===== src/rtl/icache_ctrl.sv =====
// icache_ctrl: instruction-cache controller for a 32-set x 64-bit direct-mapped
// cache memory (8-byte lines, idx = addr[7:3], tag = addr[15:8]).
// Serves hits combinationally through the cache memory. On a miss it issues one
// LOAD to instruction memory, waits for the matching transaction tag and writes
// the returned line through the cache memory's single write port.
// Optional feature macro: ICACHE_FORWARD_EN. When it is defined, the fill line
// is forwarded to fetch in the fill cycle if fetch is requesting that line.
module icache_ctrl (
  input  logic        clock,
  input  logic        reset,              // asynchronous, active-low

  // Fetch side
  input  logic [63:0] proc2Icache_addr,
  input  logic        proc2Icache_req,
  output logic [63:0] Icache_data_out,
  output logic        Icache_valid_out,

  // Cache memory read port
  output logic [4:0]  rd_idx,
  output logic [7:0]  rd_tag,
  input  logic [63:0] cachemem_data,
  input  logic        cachemem_valid,

  // Cache memory write port
  output logic        wr_en,
  output logic [4:0]  wr_idx,
  output logic [7:0]  wr_tag,
  output logic [63:0] wr_data,

  // Instruction memory
  output logic [1:0]  proc2Imem_command,
  output logic [63:0] proc2Imem_addr,
  input  logic [3:0]  Imem2proc_response,
  input  logic [63:0] Imem2proc_data,
  input  logic [3:0]  Imem2proc_tag
);

  localparam logic [1:0] CMD_NONE = 2'd0;
  localparam logic [1:0] CMD_LOAD = 2'd1;

  typedef enum logic [1:0] {
    S_IDLE = 2'd0,
    S_REQ  = 2'd1,
    S_WAIT = 2'd2
  } state_e;

  state_e      state_q,     state_d;
  logic [12:0] miss_addr_q, miss_addr_d;   // line address bits [15:3]
  logic [3:0]  mem_tag_q,   mem_tag_d;

  logic        fill_match;
  logic [12:0] fetch_line;

  // Address bits outside the 16-bit cacheable window carry no information here.
  logic unused_addr_bits;
  assign unused_addr_bits = ^{proc2Icache_addr[63:16], proc2Icache_addr[2:0]};

  assign fetch_line = proc2Icache_addr[15:3];

  // Read index/tag straight from the fetch address (zero-latency hit path).
  assign rd_idx = proc2Icache_addr[7:3];
  assign rd_tag = proc2Icache_addr[15:8];

  // A return matches only in WAIT. mem_tag is never zero there, but checking it
  // also keeps a stale return from matching right after reset clears mem_tag.
  assign fill_match = (state_q == S_WAIT) &&
                      (mem_tag_q != 4'd0) &&
                      (Imem2proc_tag == mem_tag_q);

  // Write port: index/tag from the latched miss, data straight from memory.
  assign wr_idx  = miss_addr_q[4:0];
  assign wr_tag  = miss_addr_q[12:5];
  assign wr_data = Imem2proc_data;

  // Hit path, with optional same-cycle forwarding of the fill line.
  always_comb begin
    Icache_data_out  = cachemem_data;
    Icache_valid_out = proc2Icache_req && cachemem_valid;
`ifdef ICACHE_FORWARD_EN
    if (fill_match && proc2Icache_req && (fetch_line == miss_addr_q)) begin
      Icache_data_out  = Imem2proc_data;
      Icache_valid_out = 1'b1;
    end
`endif
  end

  // Miss FSM: next state, latched miss/transaction info and memory-side outputs.
  always_comb begin
    // NOTE: every output of a combinational block gets a default first so that
    // no path through the case statement leaves a value held (no latch).
    state_d           = state_q;
    miss_addr_d       = miss_addr_q;
    mem_tag_d         = mem_tag_q;
    proc2Imem_command = CMD_NONE;
    proc2Imem_addr    = 64'd0;
    wr_en             = 1'b0;

    unique case (state_q)
      S_IDLE: begin
        if (proc2Icache_req && !cachemem_valid) begin
          miss_addr_d = fetch_line;
          state_d     = S_REQ;
        end
      end

      S_REQ: begin
        proc2Imem_command = CMD_LOAD;
        proc2Imem_addr    = {48'd0, miss_addr_q, 3'b000};
        // A zero response means the LOAD was not accepted; re-issue next cycle.
        if (Imem2proc_response != 4'd0) begin
          mem_tag_d = Imem2proc_response;
          state_d   = S_WAIT;
        end
      end

      S_WAIT: begin
        // Redirects are ignored here: the fill always completes for miss_addr.
        if (fill_match) begin
          wr_en   = 1'b1;
          state_d = S_IDLE;
        end
      end

      default: state_d = S_IDLE;
    endcase
  end

  // State registers; reset clears the FSM and forgets any outstanding tag.
  always_ff @(posedge clock or negedge reset) begin
    if (!reset) begin
      state_q     <= S_IDLE;
      miss_addr_q <= 13'd0;
      mem_tag_q   <= 4'd0;
    end else begin
      // NOTE: sequential state uses non-blocking assignments so every flop
      // samples the pre-edge value of every other flop.
      state_q     <= state_d;
      miss_addr_q <= miss_addr_d;
      mem_tag_q   <= mem_tag_d;
    end
  end

endmodule


===== config.mk =====
export PLATFORM = asap7
export DESIGN_NAME = icache_ctrl
export DESIGN_NICKNAME = d
export VERILOG_FILES = /design/src/rtl/icache_ctrl.sv
export SDC_FILE = /design/constraint.sdc
export NUM_CORES = 1
export LEC_CHECK = 0
export ABC_CLOCK_PERIOD_IN_PS = 130
export BUFFER_PORTS_ARGS = -buffer_cell BUFx2_ASAP7_75t_R
export CAP_MARGIN = 20
export CORE_AREA = 1 1 13.7 13.9
export CORNER = BC
export CTS_BUF_LIST = BUFx4_ASAP7_75t_R BUFx8_ASAP7_75t_R
export CTS_CLUSTER_SIZE = 40
export DETAILED_ROUTE_END_ITERATION = 8
export DIE_AREA = 0 0 14.7 14.9
export PLACE_DENSITY = 0.57
export SYNTH_ARGS = -nofsm -noshare
export SYNTH_HDL_FRONTEND = slang
export SYNTH_SLANG_ARGS = --single-unit
export TNS_END_PERCENT = 5

===== constraint.sdc =====
# times in ps, capacitances in fF
create_clock -name clock -period 130 [get_ports clock]
set_clock_uncertainty 5 [all_clocks]
set_input_delay 6.5 -clock clock [delete_from_list [all_inputs] [get_ports clock]]
set_output_delay 6.5 -clock clock [all_outputs]
set_load 2 [all_outputs]

===== asap7_excerpts/config.mk =====
# Some lines of asap7/config.mk
# A value set with ?= is a default, which the design's own settings replace.
export DONT_USE_CELLS          = *x1p*_ASAP7* *xp*_ASAP7*
export DONT_USE_CELLS          += SDF* ICG*
export IO_PLACER_H             ?= M4
export IO_PLACER_V             ?= M5
export MIN_ROUTING_LAYER       ?= M2
export MIN_CLK_ROUTING_LAYER   ?= M4
export MAX_ROUTING_LAYER       ?= M7

===== asap7_excerpts/tech.lef =====
# Some lines of asap7/lef/asap7_tech_1x_201209.lef
LAYER M2
  TYPE ROUTING ;
  DIRECTION HORIZONTAL ;
  WIDTH 0.018 ;
  PITCH 0.045 0.036 ;
END M2
LAYER M3
  TYPE ROUTING ;
  DIRECTION VERTICAL ;
  PITCH 0.036 ;
  WIDTH 0.018 ;
END M3
LAYER M4
  TYPE ROUTING ;
  DIRECTION HORIZONTAL ;
  PITCH 0.048 ;
  WIDTH 0.024 ;
END M4
LAYER M5
  TYPE ROUTING ;
  DIRECTION VERTICAL ;
  PITCH 0.048 ;
  WIDTH 0.024 ;
END M5
LAYER M6
  TYPE ROUTING ;
  DIRECTION HORIZONTAL ;
  PITCH 0.064 ;
  WIDTH 0.032 ;
END M6
LAYER M7
  TYPE ROUTING ;
  DIRECTION VERTICAL ;
  PITCH 0.064 ;
  WIDTH 0.032 ;
  TYPE ROUTING ;
  DIRECTION VERTICAL ;
END M7
# Some lines of asap7/lef/asap7sc7p5t_28_R_1x_220121a.lef
SITE asap7sc7p5t
  CLASS CORE ;
  SIZE 0.054 BY 0.270 ;
END asap7sc7p5t

===== asap7_excerpts/setRC.tcl =====
# Some lines of asap7/setRC.tcl
# kohm/um and fF/um, for estimates until the routed wires are extracted.
set_layer_rc -layer M2 -resistance 4.62311E-02 -capacitance 1.84542E-01
set_layer_rc -layer M3 -resistance 3.63251E-02 -capacitance 1.53955E-01
set_layer_rc -layer M4 -resistance 2.03083E-02 -capacitance 1.89434E-01
set_layer_rc -layer M5 -resistance 1.93005E-02 -capacitance 1.71593E-01
set_layer_rc -layer M6 -resistance 1.18619E-02 -capacitance 1.76146E-01
set_layer_rc -layer M7 -resistance 1.25311E-02 -capacitance 1.47030E-01
set_wire_rc -signal -resistance 3.23151E-02 -capacitance 1.73323E-01
set_wire_rc -clock -resistance 5.13971E-02 -capacitance 1.44549E-01

===== asap7_excerpts/cells.lib =====
/* Parts of the Liberty data used for synthesis and timing (excerpt, values as in the source). It
   holds, for a selection of cell families, the type with the most instances after synthesis (run
   1). Some cells of the worst setup path after synthesis (run 1) are included. Some of that path's
   arcs have their delay table, in full. Further tables are examples, with their first few index
   points only. All files have the units and conditions of the first. Everything else is left out.
   */
/* asap7/lib/NLDM/asap7sc7p5t_INVBUF_RVT_FF_nldm_220122.lib.gz */
library (asap7sc7p5t_INVBUF_RVT_FF_nldm_211120) {
  delay_model : table_lookup;
  capacitive_load_unit (1,ff);
  leakage_power_unit : "1pW";
  time_unit : "1ps";
  voltage_unit : "1V";
  input_threshold_pct_fall : 50;
  input_threshold_pct_rise : 50;
  nom_temperature : 0;
  nom_voltage : 0.77;
  output_threshold_pct_fall : 50;
  output_threshold_pct_rise : 50;
  slew_lower_threshold_pct_fall : 10;
  slew_lower_threshold_pct_rise : 10;
  slew_upper_threshold_pct_fall : 90;
  slew_upper_threshold_pct_rise : 90;
  operating_conditions (PVT_0P77V_0C) {
    process : 1;
    temperature : 0;
    voltage : 0.77;
  }
  lu_table_template (delay_template_7x7_x1) {
    variable_1 : input_net_transition;
    variable_2 : total_output_net_capacitance;
  }
  power_lut_template (power_template_7x7_x1) {
    variable_1 : input_transition_time;
    variable_2 : total_output_net_capacitance;
  }
  cell (BUFx2_ASAP7_75t_R) {
    area : 0.0729;
    leakage_power () {
      value : 86.9786;
    }
    pin (Y) {
      direction : output;
      function : "A";
      internal_power () {
        related_pin : "A";
        rise_power (power_template_7x7_x1) {
          index_1 ("5, 10");
          index_2 ("1.44, 2.88");
          values ( \
            "0.225307, 0.235589", \
            "0.218563, 0.227516" \
          );
        }
      }
    }
    pin (A) {
      direction : input;
      capacitance : 0.577042;
    }
  }
  cell (BUFx3_ASAP7_75t_R) {
    area : 0.08748;
    pin (Y) {
      direction : output;
      function : "A";
      timing () {
        related_pin : "A";
        timing_sense : positive_unate;
        timing_type : combinational;
        cell_rise (delay_template_7x7_x1) {
          index_1 ("5, 10, 20, 40, 80, 160, 320");
          index_2 ("1.44, 2.88, 5.76, 11.52, 23.04, 46.08, 92.16");
          values ( \
            "11.5991, 13.2707, 16.1685, 21.4832, 31.7658, 52.1587, 92.8633", \
            "13.1278, 14.7776, 17.6644, 22.9715, 33.2555, 53.6453, 94.3518", \
            "15.8255, 17.495, 20.3944, 25.6585, 35.9459, 56.3511, 97.0527", \
            "19.397, 21.1285, 24.0605, 29.4169, 39.6587, 60.0748, 100.767", \
            "24.01, 25.8579, 28.8689, 34.2457, 44.549, 64.9698, 105.804", \
            "29.7434, 31.8028, 35.0564, 40.4207, 50.6544, 71.1613, 111.883", \
            "36.184, 38.5544, 42.1955, 48.0169, 58.3653, 78.6883, 119.356" \
          );
        }
      }
    }
    pin (A) {
      direction : input;
      capacitance : 0.693513;
    }
  }
  cell (INVx1_ASAP7_75t_R) {
    area : 0.04374;
    leakage_power () {
      value : 32.6162;
    }
    pin (Y) {
      direction : output;
      function : "!A";
    }
    pin (A) {
      direction : input;
      capacitance : 0.683716;
    }
  }
}
/* asap7/lib/NLDM/asap7sc7p5t_SIMPLE_RVT_FF_nldm_211120.lib.gz */
library (asap7sc7p5t_SIMPLE_RVT_FF_nldm_250407) {
  lu_table_template (delay_template_7x7) {
    variable_1 : input_net_transition;
    variable_2 : total_output_net_capacitance;
  }
  cell (AND3x1_ASAP7_75t_R) {
    area : 0.08748;
    cell_leakage_power : 64.4823;
    leakage_power () {
      value : 64.4823;
    }
    pin (Y) {
      direction : output;
      function : "(A * B * C)";
    }
    pin (A) {
      direction : input;
      capacitance : 0.653322;
    }
    pin (B) {
      direction : input;
      capacitance : 0.612447;
    }
    pin (C) {
      direction : input;
      capacitance : 0.645417;
    }
  }
  cell (AND4x1_ASAP7_75t_R) {
    area : 0.10206;
    pin (Y) {
      direction : output;
      function : "(A * B * C * D)";
      timing () {
        related_pin : "B";
        timing_sense : positive_unate;
        timing_type : combinational;
        cell_rise (delay_template_7x7) {
          index_1 ("5, 10, 20, 40, 80, 160, 320");
          index_2 ("0.72, 1.44, 2.88, 5.76, 11.52, 23.04, 46.08");
          values ( \
            "20.3351, 23.2283, 28.0631, 36.4554, 51.9949, 82.307, 142.704", \
            "21.2481, 24.134, 28.9659, 37.358, 52.9047, 83.2212, 143.623", \
            "23.2168, 26.0965, 30.9288, 39.3194, 54.8652, 85.2012, 145.603", \
            "26.3191, 29.2817, 34.2178, 42.7747, 58.3775, 88.7442, 149.107", \
            "30.9595, 33.9873, 38.9708, 47.5331, 63.3393, 93.8658, 154.26", \
            "37.8233, 40.9792, 46.0885, 54.7429, 70.5113, 101.122, 161.884", \
            "48.0208, 51.5069, 56.9477, 65.8693, 81.8156, 112.438, 173.087" \
          );
        }
      }
    }
    pin (A) {
      direction : input;
      capacitance : 0.65759;
    }
    pin (B) {
      direction : input;
      capacitance : 0.613859;
    }
    pin (C) {
      direction : input;
      capacitance : 0.612111;
    }
    pin (D) {
      direction : input;
      capacitance : 0.630056;
    }
  }
  cell (NOR2x1_ASAP7_75t_R) {
    area : 0.08748;
    cell_leakage_power : 45.8729;
    leakage_power () {
      value : 45.8729;
    }
    pin (Y) {
      direction : output;
      function : "(!A * !B)";
    }
    pin (A) {
      direction : input;
      capacitance : 1.08944;
    }
    pin (B) {
      direction : input;
      capacitance : 1.10419;
    }
  }
}
/* asap7/lib/NLDM/asap7sc7p5t_SEQ_RVT_FF_nldm_220123.lib */
library (asap7sc7p5t_SEQ_RVT_FF_nldm_220123) {
  lu_table_template (delay_template_7x7) {
    variable_1 : input_net_transition;
    variable_2 : total_output_net_capacitance;
  }
  power_lut_template (passive_power_template_7x1) {
    variable_1 : input_transition_time;
  }
  cell (DFFASRHQNx1_ASAP7_75t_R) {
    area : 0.37908;
    leakage_power () {
      value : 190.671;
    }
    pin (QN) {
      direction : output;
      function : "IQN";
      timing () {
        related_pin : "CLK";
        timing_sense : non_unate;
        timing_type : rising_edge;
        cell_rise (delay_template_7x7) {
          index_1 ("5, 10, 20, 40, 80, 160, 320");
          index_2 ("0.72, 1.44, 2.88, 5.76, 11.52, 23.04, 46.08");
          values ( \
            "36.9439, 40.4758, 46.3054, 55.9834, 72.4464, 103.23, 163.707", \
            "38.459, 42.001, 47.8334, 57.5094, 74.0094, 104.727, 165.441", \
            "41.1668, 44.7092, 50.5411, 60.2201, 76.7139, 107.432, 168.159", \
            "45.1073, 48.6359, 54.4694, 64.1477, 80.6348, 111.372, 172.001", \
            "50.24, 53.786, 59.6159, 69.2883, 85.7843, 116.456, 177.253", \
            "56.9003, 60.432, 66.263, 75.9417, 92.3965, 123.158, 183.723", \
            "64.9872, 68.507, 74.3301, 83.9773, 100.474, 131.281, 191.669" \
          );
        }
      }
    }
    pin (CLK) {
      direction : input;
      capacitance : 0.503152;
      internal_power () {
        when : "(!D * !RESETN * !SETN * !QN)";
        rise_power (passive_power_template_7x1) {
          index_1 ("5, 10");
          values ( \
            "0.3345, 0.32966" \
          );
        }
      }
    }
    pin (D) {
      direction : input;
      capacitance : 0.623429;
    }
    pin (RESETN) {
      direction : input;
      capacitance : 0.802909;
    }
    pin (SETN) {
      direction : input;
      capacitance : 1.16446;
    }
    ff (IQN,IQNN) {
      clear : "!SETN";
      clocked_on : "CLK";
      next_state : "!D";
      preset : "!RESETN";
    }
  }
}

== Use of the excerpt's cells after synthesis (run 1) ==
{| class="wikitable"
|+ Cells by type
! cell !! number !! total area (um^2)
|-
| BUFx2 || 196 || 14.288
|-
| INVx1 || 20 || 0.875
|-
| DFFASRHQNx1 || 19 || 7.203
|-
| AND3x1 || 15 || 1.312
|-
| NOR2x1 || 13 || 1.137
|-
| AND4x1 || 2 || 0.204
|-
| BUFx3 || 2 || 0.175
|-
| other types (16) || 34 || 3.674
|-
| total || 301 || 28.868
|}

== Slew, load and delay along the worst setup path after synthesis (run 1) ==
OpenSTA, ideal clock, no wires.

* Path type: flip-flop to flip-flop
* Clock arrival at the launching flip-flop: 0.0 ps

{| class="wikitable"
|+ Arcs
! cell !! arc !! transitions !! slew at the input (ps) !! load capacitance (fF) !! cell delay (ps)
|-
| DFFASRHQNx1 || CLK -> QN || rise -> rise || 0.0 || 3.62 || 47.3
|-
| AND4x1 || B -> Y || rise -> rise || 31.7 || 1.33 || 27.5
|-
| BUFx6f || A -> Y || rise -> rise || 14.5 || 11.02 || 18.3
|-
| BUFx3 || A -> Y || rise -> rise || 14.5 || 6.34 || 19.4
|-
| AO21x2 || A2 -> Y || rise -> rise || 15.9 || 0.62 || 16.7
|}

* Data arrival time: 129.2 ps
* Required time: 110.4 ps
* Setup slack: -18.8 ps

==> impl_metrics.tcl, run 1 <==
set metrics [dict create \
    status "complete, but fails checks" \
    violations "setup timing" \
    layout_min_cycle_time_ps 192 \
    coreArea_um2 160 \
    drt-m2-wl_um 210 \
    powerDensity_nw_per_um2 45200 \
    hp-start "Imem2proc_response[3]" \
    io_pins 426 \
    rsz0062_at_grt "true" \
    cts_buffers 3 \
    dpl.hpwl_um 594 \
    cts.clk_slew.worst_paths_ps 16 \
    yosysWarnings 1 \
    diodes 0 \
    max_slew_margin_pct 79.3 \
    drt_iter0_drc 27 \
    r2r-start "mem_tag_q[3]" \
    cts.sinks 19 \
    final_area_um2 31.0 \
    die_area_um2 219 \
    dp.cells 341 \
    ys_seq_area_share_pct 24.9 \
    routed_wl_um 776 \
    initial_utilization_pct 18.0 \
    cp_max_fo 3 \
    portBuffers 66 \
    cts_root_buffer "BUFx4" \
    post_drt_wl_per_cell_um 1.93 \
    cap_viol_max_count 0 \
    hp-class "in -> reg" \
    die_y_um 14.9 \
    drc_errors 0 \
    m4_length_um 131 \
    tns_ps -837 \
    crit_required_ps 119 \
    setup_viol 34 \
    rr_endpoint "state_q[1]" \
    place.gp.congestion 0.575 \
    tightest_slew_ps 66.1 \
    reg2reg_slack_ps -22 \
    min_path_cells 4 \
    whs_endpoint "mem_tag_q[3]" \
    stdcell_count 402 \
    end_kind "output pin" \
    drv_slew 0 \
    grt_overflow_total 0 \
    vias 2049 \
    insertion_delay_ps 39 \
    post_synth.cell_area_avg_um2 0.0959 \
    peakVddDrop_v 0.00587 \
    grt_pass1_wl_mm 1.08 \
    ys_seq_elements 19 \
    cts_tree "built" \
    grt_max_degree 20 \
    ant_nets 0 \
    yosysUniqueCellTypes 23 \
    clock.fmax_mhz 5210 \
    die_x_um 14.7 \
    layout-drive-gt1-share_pct 49.0 \
    r2r.worst_path.cells 6 \
    fin_crit_sh_pct 148 \
    dp_slack_ps -21.9 \
    syn_to_final_growth_pct 7.27 \
    final-hold-violation-count 0 \
    final_common_cell "BUFx2" \
    crit_type "reg -> out" \
    cp-start-kind "flop" \
    mostFrequentLayoutCells "BUFx2 (89), TIELOx1 (52), BUFx3 (40)" \
    grt_util_all_layers_pct 3.99 \
    leakage_uw 0.0149 \
    fin_ws_ps -61.9 \
    final_net_count 513 \
    firstDrtPassIters 4 \
    critPathArrivalTime_ps 180 \
    place_area_um2 25.7 \
    rows 47 \
    vias_per_cell 5.10 \
    synth_cells 301 \
    cts_max_level 1 \
    ctsLongestPathBuffers 2 \
    final_util_pct 19.3 \
    grt_pass1_vias 2086 \
    synth_area_um2 28.9 \
    wl_m3_um 286 \
]
synth_stat cells:
cell type,instances,area [µm²]
INVx2,1,0.0583
AND3x1,15,1.31
OA21x2,1,0.102
AND2x2,1,0.0875
TIELOx1,1,0.0437
AO32x1,4,0.467
TIEHIx1,1,0.0437
AO21x2,6,0.612
AND2x4,1,0.146
OR4x1,1,0.102
DFFASRHQNx1,19,7.20
AO21x1,8,0.700
BUFx3,2,0.175
NAND2x1,2,0.175
BUFx2,196,14.3
XOR2x1,1,0.175
INVx1,20,0.875
XOR2x2,2,0.321
NOR2x1,13,1.14
BUFx12f,1,0.262
AND4x1,2,0.204
OAI21x1,2,0.233
BUFx6f,1,0.146
repair_timing:
action                     CTS  global route
hold endpoints to repair    37             0
gates resized for setup     15            19
hold buffers                50             0
gates cloned                 0             1
setup buffers                0             6
setup endpoints to repair   37            46
pin swaps                   17             5
worst max path at each step:
stage | startpoint | to | slack, ps | cells after the start
floorplan | state_q[0] | miss_addr_q[12] | -13 | 5
global placement | mem_tag_q[3] | wr_en | -20 | 5
detailed placement | mem_tag_q[3] | wr_en | -22 | 5
CTS | mem_tag_q[3] | wr_en | -63 | 5
global route | mem_tag_q[3] | wr_en | -67 | 5
finish | mem_tag_q[3] | wr_en | -62 | 5
state kept, by name, summed over array words and instances (netlist names):
| name | count |
|---|---|
| miss_addr_q | 13 |
| mem_tag_q | 4 |
| state_q | 2 |
cells by family (layout without fill, tap and decap cells):
kind of cell           count (synthesis)  in the layout  share of synthesized area, %
other                                  2             71                         0.303
buffers and inverters                221            159                          54.7
AND/OR/NAND/NOR                       35             35                          11.0
flip-flops                            19             19                          24.9
AO/OA/AOI/OAI                         21             21                          7.32
XOR/XNOR                               3              3                          1.72
routing by layer:
metal / track usage [%] / part of all wire, % / up-vias
M7: 0 / 0 / -
M5: 3.48 / 16 / 62
M1: - / - / 670
M3: 6.74 / 37 / 166
M2: 5.86 / 27 / 903
M4: 3.20 / 17 / 248
M6: 1.39 / 2.8 / 0
critical path, cell delays in order, from the launching register on:
cell         delay (ps)
DFFASRHQNx1          51
XOR2x1               18
OA21x2               16
AND4x1               23
AND3x1               18
BUFx3                14
area by class of cell:
class	instances	area [µm²]
fill	681	129
clock buffer	4	0.408
multi-input combinational	59	5.83
tie	71	3.11
sequential	19	7.20
inverter	21	0.962
timing repair buffer	134	10.7
tap	94	2.74
stage by stage:
stage	total power, µW	hold WS, ps
global route	1460	1.67
CTS	1330	2.15
floorplan	1080	-15.4
global placement	1130	8.04
detailed placement	1140	8.04
finish	1400	2.76
report_power, final:
| part | switching [µW] | internal (µW) | leakage, µW |
|---|---|---|---|
| clock | 74.5 | 73.7 | 0.000304 |
| combinational | 366 | 431 | 0.0125 |
| sequential | 88.9 | 365 | 0.00216 |
| total | 529 | 870 | 0.0149 |
No activity file was read; power rests on OpenSTA's default activity.
==> inputs of run 2 (changes only) <==
--- a/config.mk
+++ b/config.mk
@@ -5,6 +5,7 @@
 export SDC_FILE = /design/constraint.sdc
 export NUM_CORES = 1
 export LEC_CHECK = 0
+export ABC_AREA = 1
 export ABC_CLOCK_PERIOD_IN_PS = 130
 export BUFFER_PORTS_ARGS = -buffer_cell BUFx2_ASAP7_75t_R
 export CAP_MARGIN = 20
==> impl_metrics.tcl, run 2 <==
set metrics [dict create \
    coreArea_um2 160 \
    ys_seq_elements 19 \
    rsz0062_at_grt "true" \
    hold_slack_ps 1.97 \
    firstDrtPassIters 3 \
    insertion_delay_ps 40 \
    tightest_slew_ps 66.4 \
    drt_iter0_drc 14 \
    dp.cells 350 \
    crit_required_ps 119 \
    synthSimpleGateAreaFrac_pct 13.6 \
    peakVddDrop_v 0.00503 \
    layout_min_cycle_time_ps 177 \
    synth_comb_area_leader "buffers and inverters" \
    diodes 0 \
    place.gp.congestion 0.562 \
    cp-start-kind "flop" \
    drv_slew 0 \
    fin_crit_sh_pct 136 \
    violations "setup timing" \
    critPathArrivalTime_ps 166 \
    synth_common_cells "BUFx2 (197), DFFASRHQNx1 (19), INVx1 (19), AND3x1 (17), NOR2x1 (15)" \
    final_util_pct 19.9 \
    routed_wl_um 741 \
    gr-usage-m3_pct 6.11 \
    use_m4_pct 2.37 \
    post_drt_wl_per_cell_um 1.80 \
    yosysUniqueCellTypes 22 \
    hp-class "in -> reg" \
    portBuffers 66 \
    cp_max_fo 4 \
    vias_per_cell 4.99 \
    final_common_cell "BUFx2" \
    die_x_um 14.7 \
    setup_viol 34 \
    cts.clk_slew.worst_paths_ps 20 \
    grt_pass1_vias 2019 \
    synth_top_area_share_pct 48.0 \
    powerDensity_nw_per_um2 46300 \
    crit_type "reg -> out" \
    cts_tree "built" \
    end_kind "output pin" \
    synthArstFlopShare_pct 100 \
    synth_area_um2 29.9 \
    path_cells "INVx2, NOR2x2, OA21x2, NAND2x1, NOR3x1, BUFx3" \
    cap_viol_max_count 0 \
    ant_nets 0 \
    top_register "miss_addr_q" \
    syn_to_final_growth_pct 6.63 \
    m4_length_um 109 \
    die_area_um2 219 \
    cts_buffers 3 \
    clock.fmax_mhz 5640 \
    synthAdderAreaFrac_pct 0 \
    drt-m2-wl_um 223 \
    mostFrequentLayoutCells "BUFx2 (95), TIELOx1 (52), BUFx3 (33)" \
    synth-compound-area-share_pct 7.02 \
    grt_util_all_layers_pct 3.77 \
    vias 2055 \
    initial_utilization_pct 18.7 \
    synth.most_common_cell "BUFx2" \
    synth_cells 312 \
    stdcell_count 412 \
    largest_register_ffs 13 \
    drc_errors 0 \
    yosysWarnings 1 \
    final_net_count 523 \
    grt_use_m2_pct 6.08 \
    io_pins 426 \
    dp_slack_ps -9.15 \
    grt_max_degree 20 \
    ys_seq_area_share_pct 24.1 \
    grt_pass1_wl_mm 1.01 \
    rows 47 \
    dpl.hpwl_um 548 \
    synth-xor-area-share_pct 2.14 \
    slowest_stage "DFFASRHQNx1" \
    fin_ws_ps -47.4 \
    final-hold-violation-count 0 \
    leakage_uw 0.0154 \
    power_uw 1480 \
    cts_max_level 1 \
    gr-max-usage-layer "M3" \
    grt_overflow_total 0 \
    die_y_um 14.9 \
    cts.sinks 19 \
    status "complete, but fails checks" \
    layout-drive-gt1-share_pct 49.1 \
    cts_root_buffer "BUFx4" \
    max_slew_margin_pct 79.2 \
    wl_m3_um 266 \
    reg_top3 "miss_addr_q: 13 flops, mem_tag_q: 4 flops, state_q: 2 flops" \
    synth_flop_cell "DFFASRHQNx1" \
    post_synth.cell_area_avg_um2 0.0959 \
    synth_top_cell_by_area "BUFx2" \
    ctsLongestPathBuffers 2 \
    synth_area_leaders "BUFx2 (48%), DFFASRHQNx1 (24%), AND3x1 (5.0%), NOR2x1 (4.4%), AO21x1 (3.5%)" \
    max_stage_delay_ps 48 \
]
[run 2: worst max-delay path, delay by kind of cell (launching register included)]
family / cells / cell delay, ps
compound gates: 1 / 15
buf+inv: 2 / 32
flops: 1 / 48
simple gates: 3 / 30
[run 2: path summary, 6_finish.rpt]
path / start / to / slack [ps] / cells after the start
setup / recovery: state_q[0] / wr_en / -47 / 6
max in group asynchronous: reset / state_q[0] / 103 / 4
setup reg to reg: state_q[0] / miss_addr_q[8] / -27 / 5
min in group asynchronous: reset / miss_addr_q[9] / 4 / 4
hold / removal: Imem2proc_tag[1] / state_q[1] / 2 / 5
hold reg to reg: miss_addr_q[1] / miss_addr_q[1] / 48 / 2
[run 2: timing repair]
item                                    4_1_cts  5_1_grt
gates resized for setup                      12       22
hold buffers                                 53        0
setup buffers                                 2        3
endpoints found under the setup margin       38       45
pin swaps                                     4       13
endpoints found under the hold margin        38        0
[run 2: power breakdown]
| part | total (µW) | internal (µW) | switching [µW] |
|---|---|---|---|
| Clock | 143 | 58.3 | 84.8 |
| Combinational | 877 | 454 | 423 |
| Sequential | 458 | 369 | 89.2 |
| Total | 1480 | 882 | 597 |
[run 2: cell families after synthesis]
logic type / Yosys count
and+or+nand+nor: 44
xor gates and xnor gates: 4
buffers and inverters: 221
other: 2
DFF: 19
AOI/OAI and AO/OA: 22
[run 2: metrics by stage]
stage | TNS (ps) | instance area (µm²)
4_1_cts | -958 | 31.2
6_report | -918 | 31.9
5_1_grt | -1094 | 31.9
3_3_place_gp | -111 | 26.5
2_1_floorplan | -75.1 | 33.0
3_5_place_dp | -105 | 26.5
[run 2: cell type report]
cell class | instances | area (µm²)
tie cells | 71 | 3.11
fillers | 668 | 128
multi-input cells | 70 | 7.00
clock inverters | 1 | 0.0583
repair buffers | 133 | 10.5
flip-flops and latches | 19 | 7.20
well taps | 94 | 2.74
clock buffers | 3 | 0.306
inverters | 21 | 0.948
[run 2: layer usage]
metal | up-vias | part of all wire (%)
M7 | - | 0
M6 | 0 | 4.3
M5 | 72 | 15
M4 | 222 | 15
M3 | 188 | 36
M2 | 875 | 30
M1 | 698 | -
==> inputs of run 3 (changes only) <==
--- a/config.mk
+++ b/config.mk
@@ -6,7 +6,7 @@
 export NUM_CORES = 1
 export LEC_CHECK = 0
 export ABC_AREA = 1
-export ABC_CLOCK_PERIOD_IN_PS = 130
+export ABC_CLOCK_PERIOD_IN_PS = 150
 export BUFFER_PORTS_ARGS = -buffer_cell BUFx2_ASAP7_75t_R
 export CAP_MARGIN = 20
 export CORE_AREA = 1 1 13.7 13.9
==> constraint.sdc (replaced) <==
# times in ps, capacitances in fF
create_clock -name clock -period 150 [get_ports clock]
set_clock_uncertainty 5 [all_clocks]
set_input_delay 7.5 -clock clock [delete_from_list [all_inputs] [get_ports clock]]
set_output_delay 7.5 -clock clock [all_outputs]
set_load 2 [all_outputs]
==> impl_metrics.tcl, run 3 (same netlist as run 2, synthesis figures left out) <==
set metrics [dict create \
    final-hold-violation-count 0 \
    cts_buffers 3 \
    place_area_um2 26.4 \
    dp.cells 348 \
    grt_pass1_vias 2157 \
    cts_tree "built" \
    io_pins 426 \
    layout-drive-gt1-share_pct 48.4 \
    layout_min_cycle_time_ps 175 \
    cts.sinks 19 \
    grt_max_degree 20 \
    insertion_delay_ps 39 \
    diodes 0 \
    coreArea_um2 160 \
    fin_ws_ps -25.3 \
    peakVddDrop_v 0.00384 \
    tns_ps -327 \
    cp-startpoint "state_q[1]" \
    reg_top3 "miss_addr_q: 13 flops, mem_tag_q: 4 flops, state_q: 2 flops" \
    ctsLongestPathBuffers 2 \
    vias_per_cell 5.16 \
    vias 2104 \
    hp-class "in -> reg" \
    clock.fmax_mhz 5710 \
    top_register "miss_addr_q" \
    mostFrequentLayoutCells "BUFx2 (105), TIELOx1 (52), INVx1 (19), DFFASRHQNx1 (19), TIEHIx1 (19)" \
    powerDensity_nw_per_um2 39900 \
    place.gp.congestion 0.554 \
    initial_utilization_pct 18.7 \
    swShare_pct 40.1 \
    largest_register_ffs 13 \
    p_sw_uw 504 \
    hp-start "Imem2proc_tag[2]" \
    violations "setup timing" \
    cts.clk_slew.worst_paths_ps 18 \
    grt_pass1_wl_mm 1.05 \
    end_kind "output pin" \
    grt_overflow_total 0 \
    drt-m2-wl_um 213 \
    rsz0062_at_grt "true" \
    r2r-start "state_q[0]" \
    fin_crit_sh_pct 117 \
    dp_slack_ps 8.33 \
    syn_to_final_growth_pct 5.26 \
    final_area_um2 31.5 \
    die_y_um 14.9 \
    cp-start-kind "flop" \
    internal-power_uw 753 \
    m4_length_um 108 \
    crit_required_ps 138 \
    final_common_cell "BUFx2" \
    critPathArrivalTime_ps 163 \
    crit_type "reg -> out" \
    tightest_slew_ps 72.2 \
    rows 47 \
    p_clk_share_pct 10.4 \
    routed_wl_um 736 \
    ant_nets 0 \
    status "complete, but fails checks" \
    max_slew_margin_pct 77.4 \
    final_net_count 519 \
    cts_root_buffer "BUFx4" \
    cp_max_fo 3 \
    drv_slew 0 \
    cts_max_level 1 \
    grt_util_all_layers_pct 3.85 \
    leakage_uw 0.0149 \
    wl_m3_um 262 \
    power_frac_seq_pct 32.0 \
    dpl.hpwl_um 553 \
    comb_power_share_pct 57.5 \
    post_drt_wl_per_cell_um 1.80 \
    die_area_um2 219 \
    setup_viol 18 \
    top_layer_used "M6" \
    firstDrtPassIters 2 \
    die_x_um 14.7 \
    portBuffers 66 \
    drt_iter0_drc 9 \
    cap_viol_max_count 0 \
    hold_slack_ps 1.83 \
    drc_errors 0 \
    stdcell_count 408 \
]
## run 3: per-stage QoR
stage | util, % | power [µW]
finish | 19.6 | 1260
detailed placement | 16.4 | 1040
global route | 19.6 | 1320
floorplan | - | 1010
CTS | 19.5 | 1270
global placement | 16.4 | 1040
## run 3: layout make-up
cell class,count,area (µm²)
clock buffers,4,0.408
fillers,678,129
inverters,21,0.948
multi-input cells,70,6.95
flip-flops and latches,19,7.20
well taps,94,2.74
tie cells,71,3.11
repair buffers,129,10.1
## run 3: worst max-delay path, stage by stage (launching register included)
cell and delay, ps:
DFFASRHQNx1 47, BUFx6f 17, NOR2x2 9, OA21x2 14, NAND2x1 9, NOR3x1 9, BUFx3 16
## run 3: power groups by stage
stage               Sequential [µW]  Clock, µW  Combinational (µW)
floorplan                       396          0                 609
global placement                407          0                 630
detailed placement              409          0                 635
CTS                             403        141                 722
global route                    409        145                 763
finish                          402        131                 723
## run 3: per-layer routing
metal / track usage (%) / vias to the layer above
M7: 0 / -
M6: 2.14 / 0
M5: 3.39 / 70
M4: 2.28 / 232
M3: 6.23 / 178
M2: 6.22 / 934
M1: - / 690
## run 3: final timing paths
path                       slack, ps        endpoint  cells after the start
setup / recovery                 -25           wr_en                      6
hold / removal                     2      state_q[1]                      5
setup reg to reg                  -2  miss_addr_q[5]                      4
hold reg to reg                   48  miss_addr_q[4]                      2
max in group asynchronous        117    mem_tag_q[2]                      4
min in group asynchronous          2  miss_addr_q[4]                      4
## run 3: repair_timing
action | 4_1_cts | 5_1_grt
hold endpoints to repair | 37 | 0
pin swaps | 11 | 1
setup endpoints to repair | 15 | 33
setup buffers | 5 | 1
hold buffers | 50 | 0
resized for setup | 20 | 3
